## config.mk

```make
export PLATFORM = ihp-sg13g2
export DESIGN_NAME = forth_stack_flat
export DESIGN_NICKNAME = d
export VERILOG_FILES = /design/src/rtl/forth_stack_if.sv /design/src/rtl/forth_stack.sv /design/src/flat_wrapper.sv
export SDC_FILE = /design/constraint.sdc
export NUM_CORES = 2
export LEC_CHECK = 0
export ABC_AREA = 1
export BUFFER_PORTS_ARGS = -buffer_cell sg13g2_buf_2
export CAP_MARGIN = 15
export CORE_ASPECT_RATIO = 0.9
export CORE_MARGIN = 30
export CORE_UTILIZATION = 62
export CTS_BUF_LIST = sg13g2_buf_4
export CTS_CLUSTER_SIZE = 4
export DETAILED_ROUTE_END_ITERATION = 7
export PLACE_DENSITY = 0.85
export SYNTH_ARGS = -nofsm -noshare
export SYNTH_HDL_FRONTEND = slang
export SYNTH_SLANG_ARGS = --single-unit
```

## constraint.sdc

```tcl
create_clock -name clk -period 5.7 [get_ports clk]
set_input_delay 0.57 -clock clk [delete_from_list [all_inputs] [get_ports clk]]
set_output_delay 0.57 -clock clk [all_outputs]
set_load 0.02 [all_outputs]
```

## src/rtl/forth_stack_if.sv

```systemverilog
// forth_stack_if: operation/result bundle for one forth_stack instance.
// Optional build macro FORTH_STACK_HWM_EN adds hwm_clr and hwm.
interface forth_stack_if #(
    parameter int WIDTH = 16,
    parameter int DEPTH = 256
);
    localparam int DW = $clog2(DEPTH + 1);

    logic             clear;
    logic             op_valid;
    logic             op_ready;
    logic [2:0]       op;
    logic [WIDTH-1:0] din;
    logic [WIDTH-1:0] tos;
    logic [WIDTH-1:0] nos;
    logic [DW-1:0]    depth;
    logic             empty;
    logic             full;
    logic             error;
    logic [1:0]       err_code;
`ifdef FORTH_STACK_HWM_EN
    logic             hwm_clr;
    logic [DW-1:0]    hwm;
`endif

`ifdef FORTH_STACK_HWM_EN
    modport master (
        output clear, op_valid, op, din, hwm_clr,
        input  op_ready, tos, nos, depth, empty, full, error, err_code, hwm
    );
    modport slave (
        input  clear, op_valid, op, din, hwm_clr,
        output op_ready, tos, nos, depth, empty, full, error, err_code, hwm
    );
`else
    modport master (
        output clear, op_valid, op, din,
        input  op_ready, tos, nos, depth, empty, full, error, err_code
    );
    modport slave (
        input  clear, op_valid, op, din,
        output op_ready, tos, nos, depth, empty, full, error, err_code
    );
`endif
endinterface

```

## src/rtl/forth_stack.sv

```systemverilog
// forth_stack: TOS-cached data/return stack. TOS lives in a register, the
// remaining DEPTH-1 entries in an array indexed by depth-1. Overflow and
// underflow park the unit in a sticky ERROR state until clear.
// Optional build macro FORTH_STACK_HWM_EN adds a high-water-mark output.
module forth_stack #(
    parameter int WIDTH = 16,
    parameter int DEPTH = 256
) (
    input  logic         clk,
    input  logic         reset_n,
    forth_stack_if.slave bus
);
    localparam int DW = $clog2(DEPTH + 1);
    localparam int AW = (DEPTH > 2) ? $clog2(DEPTH - 1) : 1;
    localparam logic [DW-1:0] DEPTH_MAX = DW'(DEPTH);

    typedef enum logic [2:0] {
        OP_NOP     = 3'b000,
        OP_PUSH    = 3'b001,
        OP_POP     = 3'b010,
        OP_REPL    = 3'b011,
        OP_POPREPL = 3'b100,
        OP_SWAP    = 3'b101
    } op_e;

    typedef enum logic [1:0] {
        ERR_NONE = 2'b00,
        ERR_OVF  = 2'b01,
        ERR_UNF  = 2'b10
    } err_e;

    typedef enum logic {
        ST_RUN,
        ST_ERROR
    } state_e;

    state_e           state_q, state_d;
    logic [WIDTH-1:0] tos_q, tos_d;
    logic [DW-1:0]    depth_q, depth_d;
    logic             error_q, error_d;
    err_e             err_code_q, err_code_d;
    logic             ready_q, ready_d;

    logic [WIDTH-1:0] stack_mem [DEPTH-1];
    logic             mem_we;
    logic [AW-1:0]    mem_waddr;
    logic [WIDTH-1:0] mem_wdata;

    logic [AW-1:0]    nos_idx;
    logic [WIDTH-1:0] nos_w;
    logic             fault;
    err_e             fault_code;

    assign nos_idx = AW'(depth_q - DW'(2));
    assign nos_w   = (depth_q >= DW'(2)) ? stack_mem[nos_idx] : '0;

    // Next-state decode: clear first, then legality check, then the op itself.
    always_comb begin
        state_d    = state_q;
        tos_d      = tos_q;
        depth_d    = depth_q;
        error_d    = error_q;
        err_code_d = err_code_q;
        ready_d    = ready_q;
        mem_we     = 1'b0;
        mem_waddr  = '0;
        mem_wdata  = tos_q;
        fault      = 1'b0;
        fault_code = ERR_NONE;

        if (bus.clear) begin
            state_d    = ST_RUN;
            tos_d      = '0;
            depth_d    = '0;
            error_d    = 1'b0;
            err_code_d = ERR_NONE;
            ready_d    = 1'b1;
        end else if (state_q == ST_RUN && bus.op_valid) begin
            case (bus.op)
                OP_PUSH: begin
                    if (depth_q == DEPTH_MAX) begin
                        fault      = 1'b1;
                        fault_code = ERR_OVF;
                    end else begin
                        if (depth_q != '0) begin
                            mem_we    = 1'b1;
                            mem_waddr = AW'(depth_q - DW'(1));
                        end
                        tos_d   = bus.din;
                        depth_d = depth_q + DW'(1);
                    end
                end
                OP_POP: begin
                    if (depth_q == '0) begin
                        fault      = 1'b1;
                        fault_code = ERR_UNF;
                    end else begin
                        tos_d   = (depth_q == DW'(1)) ? '0 : nos_w;
                        depth_d = depth_q - DW'(1);
                    end
                end
                OP_REPL: begin
                    if (depth_q == '0) begin
                        fault      = 1'b1;
                        fault_code = ERR_UNF;
                    end else begin
                        tos_d = bus.din;
                    end
                end
                OP_POPREPL: begin
                    if (depth_q < DW'(2)) begin
                        fault      = 1'b1;
                        fault_code = ERR_UNF;
                    end else begin
                        tos_d   = bus.din;
                        depth_d = depth_q - DW'(1);
                    end
                end
                OP_SWAP: begin
                    if (depth_q < DW'(2)) begin
                        fault      = 1'b1;
                        fault_code = ERR_UNF;
                    end else begin
                        tos_d     = nos_w;
                        mem_we    = 1'b1;
                        mem_waddr = nos_idx;
                    end
                end
                default: begin
                end
            endcase

            if (fault) begin
                state_d    = ST_ERROR;
                ready_d    = 1'b0;
                error_d    = 1'b1;
                err_code_d = fault_code;
            end
        end
    end

    // Control FSM and TOS/depth registers.
    always_ff @(posedge clk or negedge reset_n) begin
        if (!reset_n) begin
            state_q    <= ST_RUN;
            tos_q      <= '0;
            depth_q    <= '0;
            error_q    <= 1'b0;
            err_code_q <= ERR_NONE;
            ready_q    <= 1'b1;
        end else begin
            state_q    <= state_d;
            tos_q      <= tos_d;
            depth_q    <= depth_d;
            error_q    <= error_d;
            err_code_q <= err_code_d;
            ready_q    <= ready_d;
        end
    end

    // Array below TOS; not reset. Writes need depth>=1, and reset holds
    // depth at 0, so an op presented during reset cannot write here.
    always_ff @(posedge clk) begin
        if (mem_we) begin
            stack_mem[mem_waddr] <= mem_wdata;
        end
    end

    assign bus.op_ready = ready_q;
    assign bus.tos      = tos_q;
    assign bus.nos      = nos_w;
    assign bus.depth    = depth_q;
    assign bus.empty    = (depth_q == '0);
    assign bus.full     = (depth_q == DEPTH_MAX);
    assign bus.error    = error_q;
    assign bus.err_code = err_code_q;

`ifdef FORTH_STACK_HWM_EN
    logic [DW-1:0] hwm_q, hwm_d;

    // High-water mark follows the post-op depth so it never lags depth.
    always_comb begin
        hwm_d = hwm_q;
        if (bus.clear) begin
            hwm_d = '0;
        end else if (bus.hwm_clr) begin
            hwm_d = depth_d;
        end else if (depth_d > hwm_q) begin
            hwm_d = depth_d;
        end
    end

    // High-water-mark register.
    always_ff @(posedge clk or negedge reset_n) begin
        if (!reset_n) begin
            hwm_q <= '0;
        end else begin
            hwm_q <= hwm_d;
        end
    end

    assign bus.hwm = hwm_q;
`endif
endmodule

```

## src/flat_wrapper.sv

```systemverilog
// flat-port wrapper written by rule: the top's interface ports become plain ports
module forth_stack_flat 
#(
    parameter int WIDTH = 16,
    parameter int DEPTH = 256
)
  (clk, reset_n, bus_clear, bus_op_valid, bus_op, bus_din, bus_op_ready, bus_tos, bus_nos, bus_depth, bus_empty, bus_full, bus_error, bus_err_code);
  forth_stack_if #(.WIDTH(WIDTH), .DEPTH(DEPTH)) bus_i ();
  input  logic clk;
  input  logic reset_n;
  input wire logic [$bits(bus_i.clear)-1:0] bus_clear;
  input wire logic [$bits(bus_i.op_valid)-1:0] bus_op_valid;
  input wire logic [$bits(bus_i.op)-1:0] bus_op;
  input wire logic [$bits(bus_i.din)-1:0] bus_din;
  output wire logic [$bits(bus_i.op_ready)-1:0] bus_op_ready;
  output wire logic [$bits(bus_i.tos)-1:0] bus_tos;
  output wire logic [$bits(bus_i.nos)-1:0] bus_nos;
  output wire logic [$bits(bus_i.depth)-1:0] bus_depth;
  output wire logic [$bits(bus_i.empty)-1:0] bus_empty;
  output wire logic [$bits(bus_i.full)-1:0] bus_full;
  output wire logic [$bits(bus_i.error)-1:0] bus_error;
  output wire logic [$bits(bus_i.err_code)-1:0] bus_err_code;
  assign bus_i.clear = bus_clear;
  assign bus_i.op_valid = bus_op_valid;
  assign bus_i.op = bus_op;
  assign bus_i.din = bus_din;
  assign bus_op_ready = bus_i.op_ready;
  assign bus_tos = bus_i.tos;
  assign bus_nos = bus_i.nos;
  assign bus_depth = bus_i.depth;
  assign bus_empty = bus_i.empty;
  assign bus_full = bus_i.full;
  assign bus_error = bus_i.error;
  assign bus_err_code = bus_i.err_code;
  forth_stack #(.WIDTH(WIDTH), .DEPTH(DEPTH)) u_core (.clk(clk), .reset_n(reset_n), .bus(bus_i));
endmodule
```

Word-level counts from Yosys, hierarchy flattened --
Memory sizes are Yosys's and may differ from the RTL's. Cells that the tools add are included.
Cells by class: bitwise gates (word level) 1, muxes and demuxes 49, add/subtract/negate cells 3, $lt $le $gt $ge 2, reduce and logical (&&, ||, !) cells 12, equal/unequal tests 12
Operators by type and width (number):
- $mux 16 | 9
- $pmux 16 s5 | 1
- $mux 9 | 5
- $mux 8 | 5
- $pmux 9 s3 | 1
- $mux 1 | 19
- $pmux 8 s2 | 1
- $ne 3x3->1 const B | 5
- $mux 2 | 5
- $add 9x1->9 const B | 1
- $eq 9x1->1 const B | 1
- $eq 9x9->1 const B | 1
- $ge 9x2->1 const B | 1
- $logic_not 9->1 | 1
- $lt 9x2->1 const B | 1
- $reduce_bool 9->1 | 1
- $sub 9x1->9 const B | 1
- $sub 8x2->8 const B | 1
- $reduce_and 7->1 | 1
- $eq 3x2->1 const B | 2
- $eq 3x3->1 const B | 2
- $pmux 2 s3 | 1
- $reduce_bool 6->1 | 1
- $reduce_and 5->1 | 1
- 9 further kinds | 11
Storage, ports and cells: memory bits (writable) 4080, output and inout port bits 47, word-level logic and storage cells 85, bits of input ports 23, register bits 29, memories kept 1
Memories:
- u_core.stack_mem | words 255, bits a word 16, rd ports 1, clocked after memory_dff 0, wr ports 1, RTL line forth_stack.sv:44 | logic [WIDTH-1:0] stack_mem [DEPTH-1];

Depth between registers and ports, before layout --
depth in word-level cells 8, depth in mapped cells 24, gate-level depth less buffers 20

Worst setup path after synthesis --
No wires, ideal clock.
kind register to output, start reg u_core.depth_q[1], in the netlist u_core.bus.depth[1], end out bus_nos[8], cell stages (with the launch flop) 21, path buffers 8, data arrival time 1.672 ns, slack 3.458 ns, data required time 5.130 ns, cells stage by stage dfrbpq_1 buf_8 buf_8 inv_1 buf_4 nor2_1 buf_4 buf_8 buf_8 buf_4 buf_4 nand2_1 nand3_1 nand3_1 nand2_1 nand2_1 nand2_1 nand3_1 nand3_1 nand3_1 inv_1
Between the ends: longest elaborated chain between the ends 3, elaborated cells on any way between the ends 4, classes of those cells add/sub (1); order compare (1); mux (1); memory (1)
Ends and longest elaborated chain:
- start: declaration | RTL line forth_stack.sv:39 | logic [DW-1:0] depth_q, depth_d;
- start signal: assignment | RTL line forth_stack.sv:154 | depth_q <= depth_d;
- $sub 8x2->8 | RTL line forth_stack.sv:54 | assign nos_idx = AW'(depth_q - DW'(2));
- $mem_v2 255x16
- $mux 16 (*) | RTL line forth_stack.sv:55 | assign nos_w = (depth_q >= DW'(2)) ? stack_mem[nos_idx] : '0;
- end: declaration | RTL line flat_wrapper.sv:17 | output wire logic [$bits(bus_i.nos)-1:0] bus_nos;
Every way passes the cells marked *; elsewhere a longest branch is shown, timed or not.

Worst setup path after layout --
start reg u_core.depth_q[0], in the netlist u_core.bus.depth[0], end out bus_nos[0]
Same word-level chain as after synthesis.

==> key figures <==
Critical path
  – Critical Path AT: 4.83 ns
  – R2R Setup Slk: 1.13 ns
  – CP max stage delay: 0.49 ns
  – CP max FO: 8
  – Critical path, cell by cell: buf_1 > inv_2 > nor2_2 > buf_4 > buf_1 > buf_1 > buf_1 > nand2_1 > nand2_1 > nor2b_1 > nand2_1 > nand3_1 > nand3_1 > nand3_1 > nand2_1 > nand2_1 > nand3_1 > nand3_1 > inv_1 > buf_2
  – Startpoint types: flop
  – CP Class: reg -> out
  – Critical path capture point type: output pin
  – Reg2Reg Launch Point: u_core.bus.depth[2]
  – Reg-to-reg endpoint: u_core.stack_mem[136][0]
  – Worst r2r path cells: 16
  – Req. time, crit path: 5.13 ns
  – Slowest CP cell: nor2_2

Timing
  – RSZ-0062 raised after global routing: no
  – Post-route setup slack: 0.300 ns
  – Final min period: 5.40 ns
  – Worst Clk Skew: 0.0505 ns
  – Max-fanout violation count: 4
  – Setup TNS: 0 ns
  – Worst slew margin: 0.634
  – Worst slew pin tran: 0.917 ns
  – Hold violation total from the final report: 0
  – Final Max Tran Viols: 0
  – Final setup fails: 0
  – Fin crit share: 0.947
  – Achievable Freq: 185 MHz

Finish
  – Nets: 28,000
  – # fillers: 27,700
  – Synthesis-to-finish area growth: 9.62%
  – Share of cells above drive strength 1: 0.0829
  – Cell area after layout: 0.404 mm^2

Placement
  – Pre-CTS setup slack: 0.877 ns
  – DP Area: 0.384 mm^2
  – Final HPWL DP: 676,000 um
  – GPL Wtd Cong: 0.541
  – PortBufs: 69

Synthesis
  – Warnings, synthesis: 1
  – Synth Cell Area: 0.369 mm^2
  – Average cell area after synthesis: 16.9 um^2
  – Top-area cell type share of the netlist area: 0.546
  – Fraction of the yosys area taken by sequential cells: 0.546
  – Yosys cell types: 33
  – Mapped Cells: 21,800
  – Yosys reg bits: 4,109
  – Yosys top cell by area: dfrbpq_1
  – Largest cells by area after synthesis: dfrbpq_1, nand2_1, o21ai_1

Clocking
  – CTS H-tree lvls: 8
  – CTS clk-pin slew, worst paths: 0.04 ns
  – Cts bufs inserted: 1,354
  – Clock root buffer: buf_4
  – CTS tree: built
  – Clk Latency, worst-skew pair: 0.91 ns
  – Clock sinks: 4,109
  – CTS max path bufs: 5

Detailed routing
  – DR vias: 178,000
  – Initial DRC Count: 15,400
  – DR pass1 iterations: 5
  – Final WL: 892,000 um
  – DR DRC count: 0
  – Wire length on Metal4: 88,400 um
  – Routed Antenna Nets: 0
  – WL Metal3: 402,000 um
  – Wl on Metal2: 395,000 um
  – Vias/cell: 6.36
  – Average routed wire per standard cell: 31.9 um

Floorplan
  – Width of the die: 873 um
  – Die area: 0.691 mm^2
  – Tapcell count: 0
  – Total core area: 0.593 mm^2
  – Top-level port count: 70
  – Floorplan row count: 193
  – Initial core utilization: 0.622
  – Chip height: 791 um

Worst hold path
  – Min-delay src: bus_op[1]
  – Worst hold path type: in -> reg
  – Hold depth: 8
  – Hold endpoint: u_core.bus.op_ready

Run status
  – Failing checks: fanout limit
  – Outcome: complete, but fails checks

Flow run
  – Maxcap violations: 0

GRT
  – Vias in the first global route: 169,000
  – Overflow after GRT: 0
  – Global Route Usage Sum: 0.160
  – First-pass GRT wire length: 1,300,000 um
  – Initial antenna violation count: 9
  – Largest net degree at the start of global routing: 17

Pwr
  – Power Density: 173 mW/mm^2
  – Pleak: 13,800 nW
  – Max VDD drop: 8270 uV
-- layout make-up --
| cell class | count | area [um^2] | share of cell area |
|---|---|---|---|
| flip-flops and latches | 4109 | 201000 | 0.498 |
| clock buffers | 1369 | 19900 | 0.0492 |
| inverters | 219 | 1240 | 0.00307 |
| repair buffers | 3061 | 23300 | 0.0577 |
| diodes | 1 | 5.44 | 0.0000135 |
| clock inverters | 5 | 30.8 | 0.0000763 |
| multi-input cells | 15100 | 129000 | 0.319 |
| tie cells | 4080 | 29600 | 0.0733 |
-- critical path: cells and delay by family (launching register included) --
kind | cells | cell delay, ns
flip-flops | 1 | 0.28
AND/OR/NAND/NOR | 12 | 1.96
buffers and inverters | 8 | 1.69
-- placed cells by master, fill, tap and decap left out, types with 15 or more instances in the layout --
master / netlist / layout
dfrbpq_1: 4109 / 4109
nor3_1: 146 / 146
buf_4: 443 / 1397
tiehi: 1 / 4080
nor2_2: 34 / 38
a22oi_1: 631 / 631
buf_8: 779 / 15
nand2_1: 5708 / 5706
o21ai_1: 4219 / 4219
buf_1: 603 / 2762
dlygate4sd3_1: 0 / 25
inv_1: 209 / 212
nand2_2: 621 / 623
buf_2: 363 / 231
nand4_1: 36 / 36
nand3_1: 1496 / 1496
nor2_1: 425 / 421
nor2b_1: 940 / 940
a21oi_1: 832 / 832
-- cells in the mapped netlist --
cell type  number
buf_2         363
and2_1          9
nor3_2          1
nand2_2       621
nor2b_1       940
nand2b_1       14
buf_4         443
tiehi           1
nor2_1        425
nand3b_1        3
nor3_1        146
inv_1         209
nand4_1        36
a21oi_1       832
o21ai_1      4219
xnor2_1         8
and3_1          2
inv_8           2
buf_16        108
nand3_1      1496
nor2_2         34
buf_1         603
a21oi_2         2
inv_4           1
buf_8         779
a221oi_1        4
inv_2           7
a22oi_1       631
dfrbpq_1     4109
or2_1           1
nand2_1      5708
nand2b_2        1
mux2_1          1
-- power breakdown --
group / internal [mW] / total (mW) / switching, mW
Combinational: 2.99 / 13.7 / 10.7
Clock: 8.77 / 16.7 / 7.88
Sequential: 39.6 / 39.8 / 0.186
-- metrics by stage --
stage,util,total power [mW],cells,hold WS [ns]
floorplan,-,47.1,25800,0.264
global placement,0.648,53.1,26600,0.274
detailed placement,0.648,53.3,26600,0.279
CTS,0.682,69.2,28000,0.0271
global route,0.682,71.8,28000,0.00641
finish,0.682,70.1,28000,0.269
-- timing repair --
item,CTS,global route
pin swaps,0,1
resized for setup,2,6
endpoints found under the setup margin,3,15
setup buffers,0,3
hold endpoints to repair,29,6
gates cloned,0,0
hold buffers,24,1
-- flip-flops by register name, indices dropped and copies added (netlist names) --
register / cells
u_core.stack_mem: 4080
u_core.state_q: 1
u_core.bus.depth: 9
u_core.bus.err_code: 2
u_core.bus.op_ready: 1
u_core.bus.tos: 16
-- routing by layer --
metal,part of all wire,up-vias,global-route usage
Metal3,0.45,10100,0.263
Metal5,0.0079,-,0.00296
Metal1,-,84000,-
Metal4,0.099,392,0.0197
Metal2,0.44,83300,0.364
-- worst max path at each step --
stage,start,slack (ns),depth (start not counted),to
after floorplan,u_core.bus.depth[1],3.46,20,bus_nos[8]
after global placement,u_core.bus.depth[0],0.99,20,bus_nos[0]
after detailed placement,u_core.bus.depth[0],0.88,20,bus_nos[0]
after CTS,u_core.bus.depth[1],0.02,18,bus_nos[0]
after global routing,u_core.bus.depth[0],0.0007,20,bus_nos[11]
final,u_core.bus.depth[0],0.30,20,bus_nos[0]
-- kinds of logic (layout without fill, tap and decap cells) --
group / count (synthesis) / in the layout / synth area share
other: 1 / 4081 / 0.0000197
XOR/XNOR: 8 / 8 / 0.000315
multiplexers: 1 / 1 / 0.0000492
buffers and inverters: 2515 / 4654 / 0.105
AO/OA/AOI/OAI: 5688 / 5688 / 0.143
flip-flops: 4109 / 4109 / 0.546
AND/OR/NAND/NOR: 9437 / 9437 / 0.206
(Power assumes the default switching activity.)
